--- src/rtl/acumulador_com_sinal.sv ---
// Frame accumulator for signed/unsigned adder results: sums N_AMOSTRAS samples
// with saturation, then holds the result until the consumer accepts it.
module acumulador_com_sinal #(
    parameter int unsigned N_AMOSTRAS  = 8,
    parameter int unsigned LARGURA_ACC = 10
) (
    input  logic                   clk,
    input  logic                   rst_n,
    input  logic [7:0]             entrada,
    input  logic [1:0]             codigo,
    input  logic                   entrada_valida,
    output logic                   entrada_pronta,
    input  logic                   limpar,
    output logic [LARGURA_ACC-1:0] soma,
    output logic [3:0]             amostras,
    output logic                   estouro,
    output logic                   erro_modo,
    output logic                   saida_valida,
    input  logic                   saida_aceita
);

    localparam int unsigned W      = LARGURA_ACC;
    localparam int unsigned CNT_W  = 4;
    localparam logic [CNT_W-1:0] N_ALVO = CNT_W'(N_AMOSTRAS);

    typedef enum logic [1:0] {
        OCIOSO     = 2'd0,
        ACUMULANDO = 2'd1,
        ENTREGA    = 2'd2
    } estado_t;

    estado_t          estado_q, estado_d;
    logic [W-1:0]     soma_q, soma_d;
    logic [CNT_W-1:0] amostras_q, amostras_d;
    logic             estouro_q, estouro_d;
    logic             erro_q, erro_d;
    logic             modo_uns_q, modo_uns_d;

    logic             amostra_uns_c;
    logic [W:0]       soma_ext_c, entrada_ext_c, soma_larga_c;
    logic [W-1:0]     soma_sat_c;
    logic             ovf_c;

    assign amostra_uns_c = (codigo == 2'b01);

    // Extension and saturation follow the mode latched at the frame's first sample.
    always_comb begin
        soma_ext_c    = modo_uns_q ? {1'b0, soma_q} : {soma_q[W-1], soma_q};
        entrada_ext_c = modo_uns_q ? {{(W+1-8){1'b0}}, entrada}
                                   : {{(W+1-8){entrada[7]}}, entrada};
        soma_larga_c  = soma_ext_c + entrada_ext_c;
        if (modo_uns_q) begin
            ovf_c      = soma_larga_c[W];
            soma_sat_c = ovf_c ? {W{1'b1}} : soma_larga_c[W-1:0];
        end else begin
            ovf_c      = soma_larga_c[W] ^ soma_larga_c[W-1];
            soma_sat_c = !ovf_c ? soma_larga_c[W-1:0]
                       : (soma_larga_c[W] ? {1'b1, {(W-1){1'b0}}}
                                          : {1'b0, {(W-1){1'b1}}});
        end
    end

    always_comb begin
        estado_d   = estado_q;
        soma_d     = soma_q;
        amostras_d = amostras_q;
        estouro_d  = estouro_q;
        erro_d     = erro_q;
        modo_uns_d = modo_uns_q;

        if (limpar) begin
            estado_d   = OCIOSO;
            soma_d     = '0;
            amostras_d = '0;
            estouro_d  = 1'b0;
            erro_d     = 1'b0;
            modo_uns_d = 1'b0;
        end else begin
            case (estado_q)
                OCIOSO: begin
                    if (entrada_valida) begin
                        modo_uns_d = amostra_uns_c;
                        soma_d     = amostra_uns_c ? {{(W-8){1'b0}}, entrada}
                                                   : {{(W-8){entrada[7]}}, entrada};
                        amostras_d = CNT_W'(1);
                        estouro_d  = 1'b0;
                        erro_d     = 1'b0;
                        estado_d   = (N_ALVO == CNT_W'(1)) ? ENTREGA : ACUMULANDO;
                    end
                end
                ACUMULANDO: begin
                    if (entrada_valida) begin
                        soma_d     = soma_sat_c;
                        estouro_d  = estouro_q | ovf_c;
                        erro_d     = erro_q | (amostra_uns_c != modo_uns_q);
                        amostras_d = amostras_q + CNT_W'(1);
                        if (amostras_d == N_ALVO) begin
                            estado_d = ENTREGA;
                        end
                    end
                end
                ENTREGA: begin
                    if (saida_aceita) begin
                        estado_d   = OCIOSO;
                        soma_d     = '0;
                        amostras_d = '0;
                        estouro_d  = 1'b0;
                        erro_d     = 1'b0;
                        modo_uns_d = 1'b0;
                    end
                end
                default: begin
                    estado_d = OCIOSO;
                end
            endcase
        end
    end

    always_ff @(posedge clk or negedge rst_n) begin
        if (!rst_n) begin
            estado_q   <= OCIOSO;
            soma_q     <= '0;
            amostras_q <= '0;
            estouro_q  <= 1'b0;
            erro_q     <= 1'b0;
            modo_uns_q <= 1'b0;
        end else begin
            estado_q   <= estado_d;
            soma_q     <= soma_d;
            amostras_q <= amostras_d;
            estouro_q  <= estouro_d;
            erro_q     <= erro_d;
            modo_uns_q <= modo_uns_d;
        end
    end

    assign entrada_pronta = (estado_q != ENTREGA);
    assign saida_valida   = (estado_q == ENTREGA);
    assign soma           = soma_q;
    assign amostras       = amostras_q;
    assign estouro        = estouro_q;
    assign erro_modo      = erro_q;

endmodule

--- config.mk ---
export PLATFORM = asap7
export DESIGN_NAME = acumulador_com_sinal
export DESIGN_NICKNAME = d
export VERILOG_FILES = /design/src/rtl/acumulador_com_sinal.sv
export SDC_FILE = /design/constraint.sdc
export NUM_CORES = 1
export LEC_CHECK = 0
export BUFFER_PORTS_ARGS = -buffer_cell BUFx2_ASAP7_75t_R
export CAP_MARGIN = 10
export CORE_ASPECT_RATIO = 0.7
export CORE_MARGIN = 1.5
export CORE_UTILIZATION = 40
export CORNER = BC
export DETAILED_ROUTE_END_ITERATION = 7
export PLACE_DENSITY_LB_ADDON = 0.3
export SKIP_CTS_REPAIR_TIMING = 1
export SYNTH_ARGS = -nofsm -noshare
export SYNTH_HDL_FRONTEND = slang
export SYNTH_SLANG_ARGS = --single-unit
--- constraint.sdc ---
# times in ps, capacitances in fF
create_clock -name clk -period 330 [get_ports clk]
set_input_delay 33 -clock clk [delete_from_list [all_inputs] [get_ports clk]]
set_output_delay 33 -clock clk [all_outputs]
set_load 5 [all_outputs]
Word-level counts from Yosys, hierarchy flattened --
Cells that the tools add are included.
Storage, ports and cells: bits in registers 19, input bits 15, output and inout bits 18
Cells by class: add/subtract/negate cells 2, equality and inequality tests 10, muxes and demuxes 35, bitwise gates (word level) 3, reductions and logical operators 6
Operator list (count):
- two-way mux 10 bit | 9
- case mux 10 bit (3 select lines) | 1
- two-way mux 11 bit | 2
- two-way mux 4 bit | 4
- case mux 4 bit (3 select lines) | 1
- adder 11 bit | 1
- two-way mux 2 bit | 5
- two-way mux 1 bit | 9
- inequality test 3 bit, second input constant | 3
- AND reduction 4 bit | 2
- case mux 1 bit (3 select lines) | 2
- case mux 2 bit (3 select lines) | 1
- adder 4 x 1 -> 4 bit, second input constant | 1
- == test 2 x 1 -> 1 bit, second input constant | 2
- == test 4 bit, second input constant | 1
- nonzero test 4 bit | 1
- inequality test 3 x 2 -> 1 bit, second input constant | 1
- AND reduction 3 bit | 1
- nonzero test 3 bit | 1
- == test 2 bit, second input constant | 1
- logical NOT 2 bit | 1
- inequality test 2 bit, second input constant | 1
- OR 1 bit | 2
- case mux 1 bit (2 select lines) | 1
- 2 further kinds | 2

Logic depth before layout (Yosys ltp) --
Gate-level depths: netlist (run 1).
word-level depth 8, depth in mapped cells 13, gate-level depth less buffers 12

Worst setup path after synthesis (run 1) --
No wires, ideal clock.
path kind flip-flop to flip-flop, from register soma_q[0] (netlist: soma[0]), to register soma_q[1] (netlist: soma[1]), data arrival time 304.5 ps, required time 324.2 ps, setup slack 19.8 ps, cell stages (with the launch flop) 14, path buffers 1, clock period less this slack 310.2 ps, cell sequence DFFASRHQNx1 > INVx1 > AND2x2 > FAx1 > MAJx2 > NAND2x1 > AO221x2 > AO22x2 > AO21x1 > BUFx6f > NAND2x1 > OA211x2 > NOR3x1 > AO221x2
On the way: cells in the longest elaborated chain, start to end 8, elaborated cells on any way between the ends 10, those cells by class add/sub: 1; mux: 8; bitwise: 1
Ends and longest elaborated chain:
- start: declaration | line 33 | logic [W-1:0] soma_q, soma_d;
- start signal: assignment | line 129 | soma_q <= soma_d;
- two-way mux 11 bit * | line 48 | soma_ext_c = modo_uns_q ? {1'b0, soma_q} : {soma_q[W-1], soma_q};
- adder 11 bit * | line 51 | soma_larga_c = soma_ext_c + entrada_ext_c;
- two-way mux 10 bit or bitwise XOR 1 bit (tied branches) | line 58, 56
- two-way mux 10 bit | line 57 | soma_sat_c = !ovf_c ? soma_larga_c[W-1:0]
- two-way mux 10 bit * | line 52 | if (modo_uns_q) begin
- two-way mux 10 bit * | line 92 | if (entrada_valida) begin
- case mux 10 bit (3 select lines) * | line 79 | case (estado_q)
- two-way mux 10 bit * | line 71 | if (limpar) begin
Every way passes the cells marked *; elsewhere a longest branch is shown, timed or not. The select of a mux whose other input is x is not followed. A chain may end at the register's enable or synchronous reset.

Worst setup path in the final report (run 1) --
Same ends and word-level chain as after synthesis.

==> impl_results.md, run 1 <==
* Status: finished, final reports clean
* RSZ-0062 raised after global routing: no
* TritonCTS clock tree: done
* PortBufs at 32
* Antenna-violating nets left at 0
* Core area at 68.5 µm²
* Grt ovf at 0
* Post-synthesis compound-gate area fraction at 0.301
* Xor/xnor share of the synthesized area at 0.0841
* Storage cell area at 7.20 µm²
* Clock Pin Slew Worst Setup and Hold Paths at 30 ps
* Vias at 2350
* Post-synth cell types at 46
* FF-to-FF End: soma[1]$_DFFE_PN0P_
* Async S/R FF share, synth at 1.00
* Area of the multi-input gates at 19.0 µm²
* Tcrit/Tclk final at 0.942
* Post-synthesis adder-cell area fraction at 0.0302
* DR WL/cell at 2.02 µm
* Yosys Warn Count at 1
* Top cell by count, worst path: AO221x2
* Drt initial violations at 39
* Initial core utilization at 0.422
* Area growth, synth to finish at 14.4%
* CTS Buf Count at 3
* Max FO, Critical Path at 10
* Share of the synthesized area in the top cell type at 0.249
* Final wirelength at 670 µm
* DR vias/cell at 7.08
* Mean Syn Cell Area at 0.124 µm²
* # fillers at 411
* Dpl hpwl at 527 µm
* Top_reg_cell synth: DFFASRHQNx1
* Iteration count of the initial detailed-routing pass at 4
* Cells after synthesis at 233
* Root Driver: BUFx2
* Total Routing Usage GR at 0.0614
* Max Cap Viol at 0
* Power per cell area at 9730 nW/µm²
* LEAKAGE at 18.5 nW
* R2r setup slk at 19 ps
* Total power at 0.322 mW
* DRC Markers at 0
* Max frequency at 3.22 GHz
* Largest family of logic cells by synthesized area: compound AO/OA/AOI/OAI gates
* Instance area at placement at 32.8 µm²
* Critical Path AT at 345 ps
* Rel. slew slack at 0.794
* Seq/Total Area, Yosys at 0.249
* Slew Viols, Final at 0
* Inserted Diodes at 0
* GPL Wtd Cong at 0.540
* R2R cell count at 12
* Largest net degree at the start of global routing at 20
* WP buf/inv at 1
* WS Path Type: register to register
* Min Clock Period, post-route at 311 ps
* Die Height at 10.1 µm
* Final hold vios at 0
* I/O pin total at 33
* Setup-failing EPs final at 0
* Utilization after layout at 0.483
* Critical Path RT at 365 ps
* CP cell instances: INVx1 -> AND2x2 -> FAx1 -> MAJx2 -> NAND2x1 -> AO221x2 -> AO22x2 -> AO21x2 -> OR3x2 -> OAI21x1 -> NOR3x1 -> AO221x2
* CP Launch Type: register
* Tightest Pin Transition at 66.0 ps
* Vias in the first global route at 2064
* Worst vdd ir at 0.00266 V
* Die width at 13.2 µm
* Htree depth at 1
* Design area at 33.1 µm²
* CP Capture Type: register
* DIE AREA at 133 µm²
* Worst skew pair latency at 37 ps
* Post-synth top area cell: DFFASRHQNx1
* Final #Nets at 299
* Worst Skew at 4.25 ps
* Family with the most delay on the worst path: compound AO/OA/AOI/OAI gates
* Top cells by area, synth: DFFASRHQNx1 25%, OA21x2 7.1%, XNOR2x2 5.0%
* Commonest cells in the netlist: 29 x INVx1, 20 x OA21x2, 19 x DFFASRHQNx1, 16 x AND2x2, 16 x NAND2x1
* Yosys reg bits at 19
* Worst path slowest cell: DFFASRHQNx1
* Max stage delay on crit path at 50 ps
* Setup TNS at 0 ps
* Hold Path Class: input port to asynchronous set/reset pin
* Simple-gate share of the synthesized area at 0.241
* Max clock buf depth at 2
* Post-Syn Area at 28.9 µm²
* Share of layout cells above drive strength 1 at 0.422
* Site Rows at 25
* First-pass GRT wire length at 1060 µm
* Reg2Reg Launch Point: soma[0]$_DFFE_PN0P_
* Most numerous cell in the Yosys netlist: INVx1
* Sink Count at 19
per-layer routing:
metal  routed length [µm]  share of wire  vias to the layer above  GRT usage
M7                      0              0                        -          0
M6                      0              0                        0          0
M5                     12          0.018                        0    0.00921
M4                     89           0.13                       16     0.0228
M3                    279           0.42                      162      0.104
M2                    288           0.43                     1286      0.161
M1                      -              -                      886          -
power breakdown:
part	total (mW)	leakage [nW]	internal, mW	switching (mW)
clock network	0.0466	0.174	0.0163	0.0303
logic	0.197	16.3	0.0932	0.104
registers	0.0783	2.03	0.0679	0.0104
total	0.322	18.5	0.177	0.145
how the worst max path moves through the flow:
stage | depth (start not counted) | from | slack [ps] | to
after floorplan | 13 | soma[0]$_DFFE_PN0P_ | 20 | soma[1]$_DFFE_PN0P_
after global placement | 12 | soma[0]$_DFFE_PN0P_ | 18 | soma[1]$_DFFE_PN0P_
after detailed placement | 12 | soma[0]$_DFFE_PN0P_ | 11 | soma[1]$_DFFE_PN0P_
after CTS | 12 | soma[0]$_DFFE_PN0P_ | 10 | soma[1]$_DFFE_PN0P_
after global routing | 12 | soma[0]$_DFFE_PN0P_ | 11 | soma[8]$_DFFE_PN0P_
final | 12 | soma[0]$_DFFE_PN0P_ | 19 | soma[1]$_DFFE_PN0P_
sequential cells by signal, summed over array words and instances, names as in the netlist:
signal	flops
amostras	4
erro_modo	1
estado_q	2
estouro	1
modo_uns_q	1
soma	10
worst register-to-register path: stages (launching register included):
cell and delay (ps):
DFFASRHQNx1 50, INVx1 11, AND2x2 18, FAx1 25, MAJx2 32, NAND2x1 7
AO221x2 30, AO22x2 21, AO21x2 28, OR3x2 37, OAI21x1 11, NOR3x1 13
AO221x2 27
kinds of logic (layout without fill, tap and decap cells):
group,Yosys count,count (layout)
and+or+nand+nor,75,75
AOI/OAI and AO/OA,74,74
buffers and inverters,43,74
DFF,19,19
xor gates and xnor gates,15,15
adders and majority gates,6,6
other,1,19
cells in the final DEF, fill, tap and decap left out, types with 2 or more instances in the layout:
cell type    synthesis  layout
AO32x1               2       2
BUFx3                1       4
XNOR2x2              9       9
OA22x2               2       2
NOR2x1               5       5
AOI221x1             3       3
AO221x2              2       2
BUFx2                1      36
NAND2x1             16      16
AND3x1              12      12
INVx1               29      29
AOI211x1             2       2
XOR2x2               4       4
OR2x2                5       5
AOI21x1              6       6
AO21x2               1       2
DFFASRHQNx1         19      19
TIEHIx1              1      19
AOI22x1              2       2
OAI21x1              5       5
AND4x1               4       4
AO22x1               3       3
OR3x1               10      10
AND2x2              16      16
OA211x2              5       5
XNOR2x1              2       2
INVx2                3       3
NOR3x1               2       2
OAI22x1              2       2
OA21x2              20      20
AO221x1              2       2
MAJx2                4       4
AO21x1              15      14
stage by stage:
step / cells / setup slack (ps) / hold WS, ps
floorplan: 251 / 19.8 / 16.1
global placement: 328 / 17.9 / 43.5
detailed placement: 328 / 11.2 / 43.8
CTS: 332 / 9.64 / 3.42
global route: 332 / 11.3 / 1.88
finish: 332 / 19.1 / 1.05
final cells by class:
class,count,share of cell area
Clock buffer,4,0.00881
Tie cell,19,0.0251
Tap cell,50,0.0440
Timing Repair Buffer,36,0.0810
Inverter,34,0.0493
Sequential cell,19,0.218
Multi-Input combinational cell,170,0.574
No activity file was read; power rests on OpenSTA's default activity.
==> run 2: changes to the inputs <==
--- a/config.mk
+++ b/config.mk
@@ -5,13 +5,13 @@
 export SDC_FILE = /design/constraint.sdc
 export NUM_CORES = 1
 export LEC_CHECK = 0
-export BUFFER_PORTS_ARGS = -buffer_cell BUFx2_ASAP7_75t_R
 export CAP_MARGIN = 10
 export CORE_ASPECT_RATIO = 0.7
 export CORE_MARGIN = 1.5
 export CORE_UTILIZATION = 40
 export CORNER = BC
 export DETAILED_ROUTE_END_ITERATION = 7
+export DONT_BUFFER_PORTS = 1
 export PLACE_DENSITY_LB_ADDON = 0.3
 export SKIP_CTS_REPAIR_TIMING = 1
 export SYNTH_ARGS = -nofsm -noshare
==> run 2 against run 1 <==
Against the previous run: hold slack gained 4.0 ps; die area unchanged; sequential power up 1%; clock power rose by 37%; wire length decreased by 1.3%; final cell count shrank 6.9%.
==> impl_results.md, run 2 (synthesis gave the netlist of run 1 again) <==
* Status: finished, final reports clean
* CP cell instances: INVx1 -> AND2x2 -> FAx1 -> MAJx2 -> NAND2x1 -> AO221x2 -> AO22x2 -> AO21x1 -> BUFx3 -> AO21x1 -> AOI22x1 -> OA211x2 -> AOI21x1
* Final hold slack at 5.03 ps (+3.97 ps)
* TritonCTS clock tree: done
* Tightest Pin Transition at 69.1 ps (+3.09 ps)
* Initial core utilization at 0.422 (unchanged)
* Slew Viols, Final at 0 (unchanged)
* I/O pin total at 33 (unchanged)
* Clock Pin Slew Worst Setup and Hold Paths at 28 ps (about the same)
* CTS Buf Count at 3 (unchanged)
* Hold Path Class: input port to register
* Tcrit/Tclk final at 0.946 (+0.00375)
* Commonest cells after routing, fill and taps aside: 29 x INVx1, 20 x OA21x2, 19 x DFFASRHQNx1, 19 x TIEHIx1
* Commonest non-fill, non-tap cell in the layout: INVx1
* Worst Skew at 3.17 ps (-1.07 ps)
* Max frequency at 3.20 GHz (-0.40%)
* Worst skew pair latency at 36 ps (about the same)
* Family with the most delay on the worst path: compound AO/OA/AOI/OAI gates
* WP buf/inv at 2 (+1)
* Total Routing Usage GR at 0.0588 (-0.00257)
* CP Launch Type: register
* Max FO, Critical Path at 6 (-4)
* Max Cap Viol at 0 (unchanged)
* DIE AREA at 133 µm² (unchanged)
* Inserted Diodes at 0 (unchanged)
* Worst vdd ir at 0.00258 V (-3.2%)
* Sink Count at 19 (unchanged)
* CP Capture Type: register
* Instance area at placement at 30.9 µm² (-5.8%)
* Final wirelength at 661 µm (-1.3%)
* Share of layout cells above drive strength 1 at 0.367 (-0.0552)
* Dpl hpwl at 517 µm (-1.8%)
* Min Clock Period, post-route at 312 ps (+1.24 ps)
* First-pass GRT wire length at 997 µm (-6.3%)
* Worst path slowest cell: DFFASRHQNx1
* Power per cell area at 10400 nW/µm² (+6.6%)
* GPL Wtd Cong at 0.534 (-1.1%)
* Die width at 13.2 µm (unchanged)
* Drt initial violations at 92 (+140%)
* Core area at 68.5 µm² (unchanged)
* DR WL/cell at 2.14 µm (+6.0%)
* Max reg flops at 10 (unchanged)
* Final #Nets at 276 (-7.7%)
* # fillers at 357 (-13%)
* Vias in the first global route at 1884 (-8.7%)
* Htree depth at 1 (unchanged)
* Design area at 31.7 µm² (-4.4%)
* Grt ovf at 0 (unchanged)
* PortBufs at 0 (-100%)
* WS Path Type: register to register
* LEAKAGE at 17.6 nW (-4.4%)
* Setup-failing EPs final at 0 (unchanged)
* Max stage delay on crit path at 50 ps (about the same)
* Final hold vios at 0 (unchanged)
* Rel. slew slack at 0.784 (-0.00967)
* Top cell by count, worst path: AO21x1
* Critical Path RT at 353 ps (-11 ps)
* Iteration count of the initial detailed-routing pass at 4 (unchanged)
* Vias at 2278 (-3.1%)
* Utilization after layout at 0.462 (-0.0213)
* Post-route insts no fill at 309 (-6.9%)
* Area growth, synth to finish at 9.37%
* Site Rows at 25 (unchanged)
* DRC Markers at 0 (unchanged)
* DR vias/cell at 7.37 (+4.2%)
* Placed Cells at 301 (-8.2%)
* Setup TNS at 0 ps (unchanged)
* Die Height at 10.1 µm (unchanged)
* Antenna-violating nets left at 0 (unchanged)
* Max clock buf depth at 2 (unchanged)
* Critical Path AT at 335 ps (-10 ps)
* Root Driver: BUFx2
* RSZ-0062 raised after global routing: no
* Largest net degree at the start of global routing at 20 (unchanged)
run 2: cell types whose count changed in the layout (fill, tap and decap cells not counted), sizes merged:
| cell | before | now |
|---|---|---|
| BUF | 40 | 17 |
run 2: per-stage QoR:
step,worst slack [ps],power [mW]
after CTS,20.7,0.327
after global routing,7.41,0.340
after detailed placement,26.0,0.263
after global placement,31.7,0.264
after floorplan,19.8,0.255
final,17.8,0.329
run 2: report_power, final:
part | internal [mW] | switching, mW
clock network | 0.0329 | 0.0309
registers | 0.0679 | 0.0114
logic | 0.0879 | 0.0977
run 2: area by class of cell:
class / instances / area (µm²) / area share
Clock buffer: 4 / 0.452 / 0.0143
Multi-Input combinational cell: 170 / 19.0 / 0.600
Sequential cell: 19 / 7.20 / 0.228
Inverter: 34 / 1.63 / 0.0516
Tie cell: 19 / 0.831 / 0.0263
Timing Repair Buffer: 13 / 1.08 / 0.0341
Tap cell: 50 / 1.46 / 0.0461
run 2: layer usage:
| metal | wire, µm | track usage |
|---|---|---|
| M3 | 257 | 0.0945 |
| M4 | 110 | 0.0345 |
| M2 | 279 | 0.149 |
| M6 | 0 | 0 |
| M5 | 14 | 0.00857 |
| M7 | 0 | 0 |
run 2: path summary, 6_finish.rpt:
check / startpoint / end / slack, ps / cells after the start
worst min-delay path: entrada_valida / estado_q[0]$_DFFE_PN0P_ / 5 / 2
worst max-delay path: soma[0]$_DFFE_PN0P_ / soma[7]$_DFFE_PN0P_ / 18 / 13
worst min register to register: amostras[3]$_DFFE_PN0P_ / amostras[3]$_DFFE_PN0P_ / 47 / 1
worst max register to register: soma[0]$_DFFE_PN0P_ / soma[7]$_DFFE_PN0P_ / 18 / 13
max in group asynchronous: rst_n / soma[3]$_DFFE_PN0P_ / 298 / 2
min in group asynchronous: rst_n / estado_q[1]$_DFFE_PN0P_ / 13 / 2
==> run 3: changes to the inputs <==
--- a/config.mk
+++ b/config.mk
@@ -5,6 +5,7 @@
 export SDC_FILE = /design/constraint.sdc
 export NUM_CORES = 1
 export LEC_CHECK = 0
+export ABC_AREA = 1
 export CAP_MARGIN = 10
 export CORE_ASPECT_RATIO = 0.7
 export CORE_MARGIN = 1.5
==> run 3 against run 2 <==
Against the previous run: synthesized cell count fell by 0.86%; area after synthesis is 3.8% lower; largest cell class unchanged; global-route usage fell by 0.63 points; first-iteration DRC count decreased by 80%; design area fell by 3.4%; maximum frequency increased by 7.4%; hold slack worse by 4.3 ps; core utilization fell by 0.60 points.
==> impl_results.md, run 3 <==
* Status: finished, final reports clean
* Worst skew pair latency at 35 ps (about the same)
* Instance area at placement at 30.1 µm² (-2.5%)
* Vias in the first global route at 1793 (-4.8%)
* R2r setup slk at 39 ps (+21 ps)
* Commonest non-fill, non-tap cell in the layout: INVx1
* Combinational Power Share at 0.740 (+0.175)
* Total Routing Usage GR at 0.0525 (-0.00625)
* Reg2Reg Launch Point: soma[1]$_DFFE_PN0P_
* Post-synth top area cell: DFFASRHQNx1
* Critical Path RT at 361 ps (+8 ps)
* Top_reg_cell synth: DFFASRHQNx1
* Clock power frac at 0.068 (-0.126)
* TritonCTS clock tree: done
* First-pass GRT wire length at 873 µm (-12%)
* DR WL/cell at 1.76 µm (-18%)
* Critical Path AT at 321 ps (-14 ps)
* Sw Ratio at 0.538 (+0.112)
* Dpl hpwl at 461 µm (-11%)
* R2R cell count at 11 (-2)
* Area of the multi-input gates at 18.3 µm² (-3.5%)
* I/O pin total at 33 (unchanged)
* Cells after synthesis at 231 (-0.86%)
* Post-synth cell types at 32 (-30%)
* Site Rows at 25 (unchanged)
* Placed Cells at 300 (-0.33%)
* RSZ-0062 raised after global routing: no
* Most numerous cell in the Yosys netlist: INVx1
* Vias at 1886 (-17%)
* Reg power frac at 0.192 (-0.049)
* Drt initial violations at 18 (-80%)
* Worst vdd ir at 0.00633 V (+150%)
* Int Power at 0.305 mW (+62%)
* Max FO, Critical Path at 8 (+2)
* Seq/Total Area, Yosys at 0.259 (+0.00991)
* Mean Syn Cell Area at 0.120 µm² (-3.0%)
* Clock Pin Slew Worst Setup and Hold Paths at 27 ps (about the same)
* PortBufs at 0 (unchanged)
* Final hold vios at 0 (unchanged)
* Sink Count at 19 (unchanged)
* Post-Syn Area at 27.8 µm² (-3.8%)
* Htree depth at 1 (unchanged)
* Commonest cells in the netlist: 44 x INVx1, 25 x OAI21x1, 21 x NOR2x1, 20 x NAND2x1, 19 x DFFASRHQNx1
* DIE AREA at 129 µm² (-2.8%)
* Tightest Pin Transition at 67.4 ps (-1.66 ps)
* Largest net degree at the start of global routing at 20 (unchanged)
* Die width at 13.0 µm (-1.5%)
* Power per cell area at 21600 nW/µm² (+110%)
* Yosys Warn Count at 1 (unchanged)
* Tcrit/Tclk final at 0.881 (-0.0649)
* Max frequency at 3.44 GHz (+7.4%)
* Max reg flops at 10 (unchanged)
* Max Cap Viol at 0 (unchanged)
* FF-to-FF End: soma[8]$_DFFE_PN0P_
* Setup TNS at 0 ps (unchanged)
* Max clock buf depth at 2 (unchanged)
* CP Capture Type: register
* CP Launch Type: register
* Grt ovf at 0 (unchanged)
* Slew Viols, Final at 0 (unchanged)
* Final wirelength at 538 µm (-19%)
* PnR worst setup slack at 39.3 ps (+21.4 ps)
* WS Path Type: register to register
* Hold Path Class: input port to asynchronous set/reset pin
* Rel. slew slack at 0.789 (+0.00519)
* Final #Nets at 273 (-1.1%)
* Inserted Diodes at 0 (unchanged)
* Core area at 67.1 µm² (-2.1%)
* Design area at 30.6 µm² (-3.4%)
* Setup-failing EPs final at 0 (unchanged)
* Async S/R FF share, synth at 1.00 (unchanged)
* Worst Skew at 4.28 ps (+1.11 ps)
* DRC Markers at 0 (unchanged)
* Antenna-violating nets left at 0 (unchanged)
* DR vias/cell at 6.16 (-16%)
* Setup slack at placement at 44.2 ps (+18.2 ps)
* Share of the synthesized area in the top cell type at 0.259 (+0.00991)
* # fillers at 368 (+3.1%)
* Yosys reg bits at 19 (unchanged)
* Initial core utilization at 0.415 (-0.00734)
* Storage cell area at 7.20 µm² (unchanged)
* Top cells by area, synth: DFFASRHQNx1 26%, OAI21x1 10%, AOI21x1 7.5%
* Total power at 0.661 mW (+100%)
* Share of layout cells above drive strength 1 at 0.234 (-0.132)
* Commonest cells after routing, fill and taps aside: 44 x INVx1, 25 x OAI21x1, 21 x NOR2x1
* LEAKAGE at 16.6 nW (-5.9%)
* Min Clock Period, post-route at 291 ps (-21.4 ps)
* Sw power at 0.355 mW (+150%)
* Post-route insts no fill at 306 (-0.97%)
* Die Height at 9.98 µm (-1.4%)
* Area growth, synth to finish at 9.85%
* GPL Wtd Cong at 0.518 (-3.0%)
* Root Driver: BUFx2
* Iteration count of the initial detailed-routing pass at 4 (unchanged)
* CTS Buf Count at 3 (unchanged)
==> run 3: cell types whose count changed in the layout (fill, tap and decap cells not counted), moves of 5 or more <==
| cell | delta |
|---|---|
| BUFx3 | -7 |
| NAND2x2 | +5 |
| AND3x1 | -6 |
| AOI21x1 | +12 |
| NOR2x1 | +16 |
| XOR2x2 | +8 |
| INVx1 | +15 |
| OR3x1 | -10 |
| OA21x2 | -16 |
| OAI21x1 | +20 |
==> run 3: power by group through the flow <==
stage / sequential (mW) / clock, mW / combinational, mW
global placement: 0.129 / 0 / 0.488
CTS: 0.127 / 0.0468 / 0.490
global route: 0.129 / 0.0485 / 0.511
detailed placement: 0.130 / 0 / 0.490
finish: 0.127 / 0.0448 / 0.489
floorplan: 0.127 / 0 / 0.452
==> run 3: stage by stage <==
stage | hold slack, ps | util
finish | 0.720 | 0.456
global route | 0.399 | 0.456
CTS | -24.4 | 0.454
detailed placement | 16.8 | 0.449
global placement | 16.8 | 0.449
floorplan | 16.1 | -
==> run 3: metal layers <==
layer | vias up | GRT usage | wire length, µm
M7 | - | 0 | 0
M6 | 0 | 0 | 0
M5 | 0 | 0.0119 | 21
M4 | 16 | 0.0310 | 68
M3 | 90 | 0.0902 | 216
M2 | 1018 | 0.125 | 232
M1 | 762 | - | -
==> run 3: logic make-up after synthesis <==
kind of cell    synth area share
xor+xnor                   0.122
simple gates               0.254
fa+ha+maj                 0.0168
compound gates             0.267
buf+inv                   0.0812
other cells              0.00157
flops                      0.259
==> run 3: area by class of cell <==
| cell class | count | area share |
|---|---|---|
| Clock buffer | 4 | 0.00954 |
| Inverter | 47 | 0.0701 |
| Multi-Input combinational cell | 163 | 0.599 |
| Sequential cell | 19 | 0.236 |
| Tap cell | 50 | 0.0477 |
| Tie cell | 19 | 0.0272 |
| Timing Repair Buffer | 4 | 0.0105 |
==> run 3: critical path: stages (launching register included) <==
cell and delay (ps):
DFFASRHQNx1 54, INVx1 32, FAx1 40, NOR3x1 26
OAI21x1 25, NAND3x1 11, NAND2x1 13, NAND2x1 10
AOI21x1 32, NOR2x1 18, OAI21x1 13, AOI21x1 8
==> run 3: worst max path at each step <==
stage / from / end / cells past startpoint
after floorplan: soma[1]$_DFFE_PN0P_ / soma[8]$_DFFE_PN0P_ / 11
after global placement: soma[1]$_DFFE_PN0P_ / soma[8]$_DFFE_PN0P_ / 11
after detailed placement: soma[1]$_DFFE_PN0P_ / soma[8]$_DFFE_PN0P_ / 11
after CTS: soma[1]$_DFFE_PN0P_ / soma[8]$_DFFE_PN0P_ / 11
after global routing: soma[1]$_DFFE_PN0P_ / soma[7]$_DFFE_PN0P_ / 11
final: soma[1]$_DFFE_PN0P_ / soma[8]$_DFFE_PN0P_ / 11
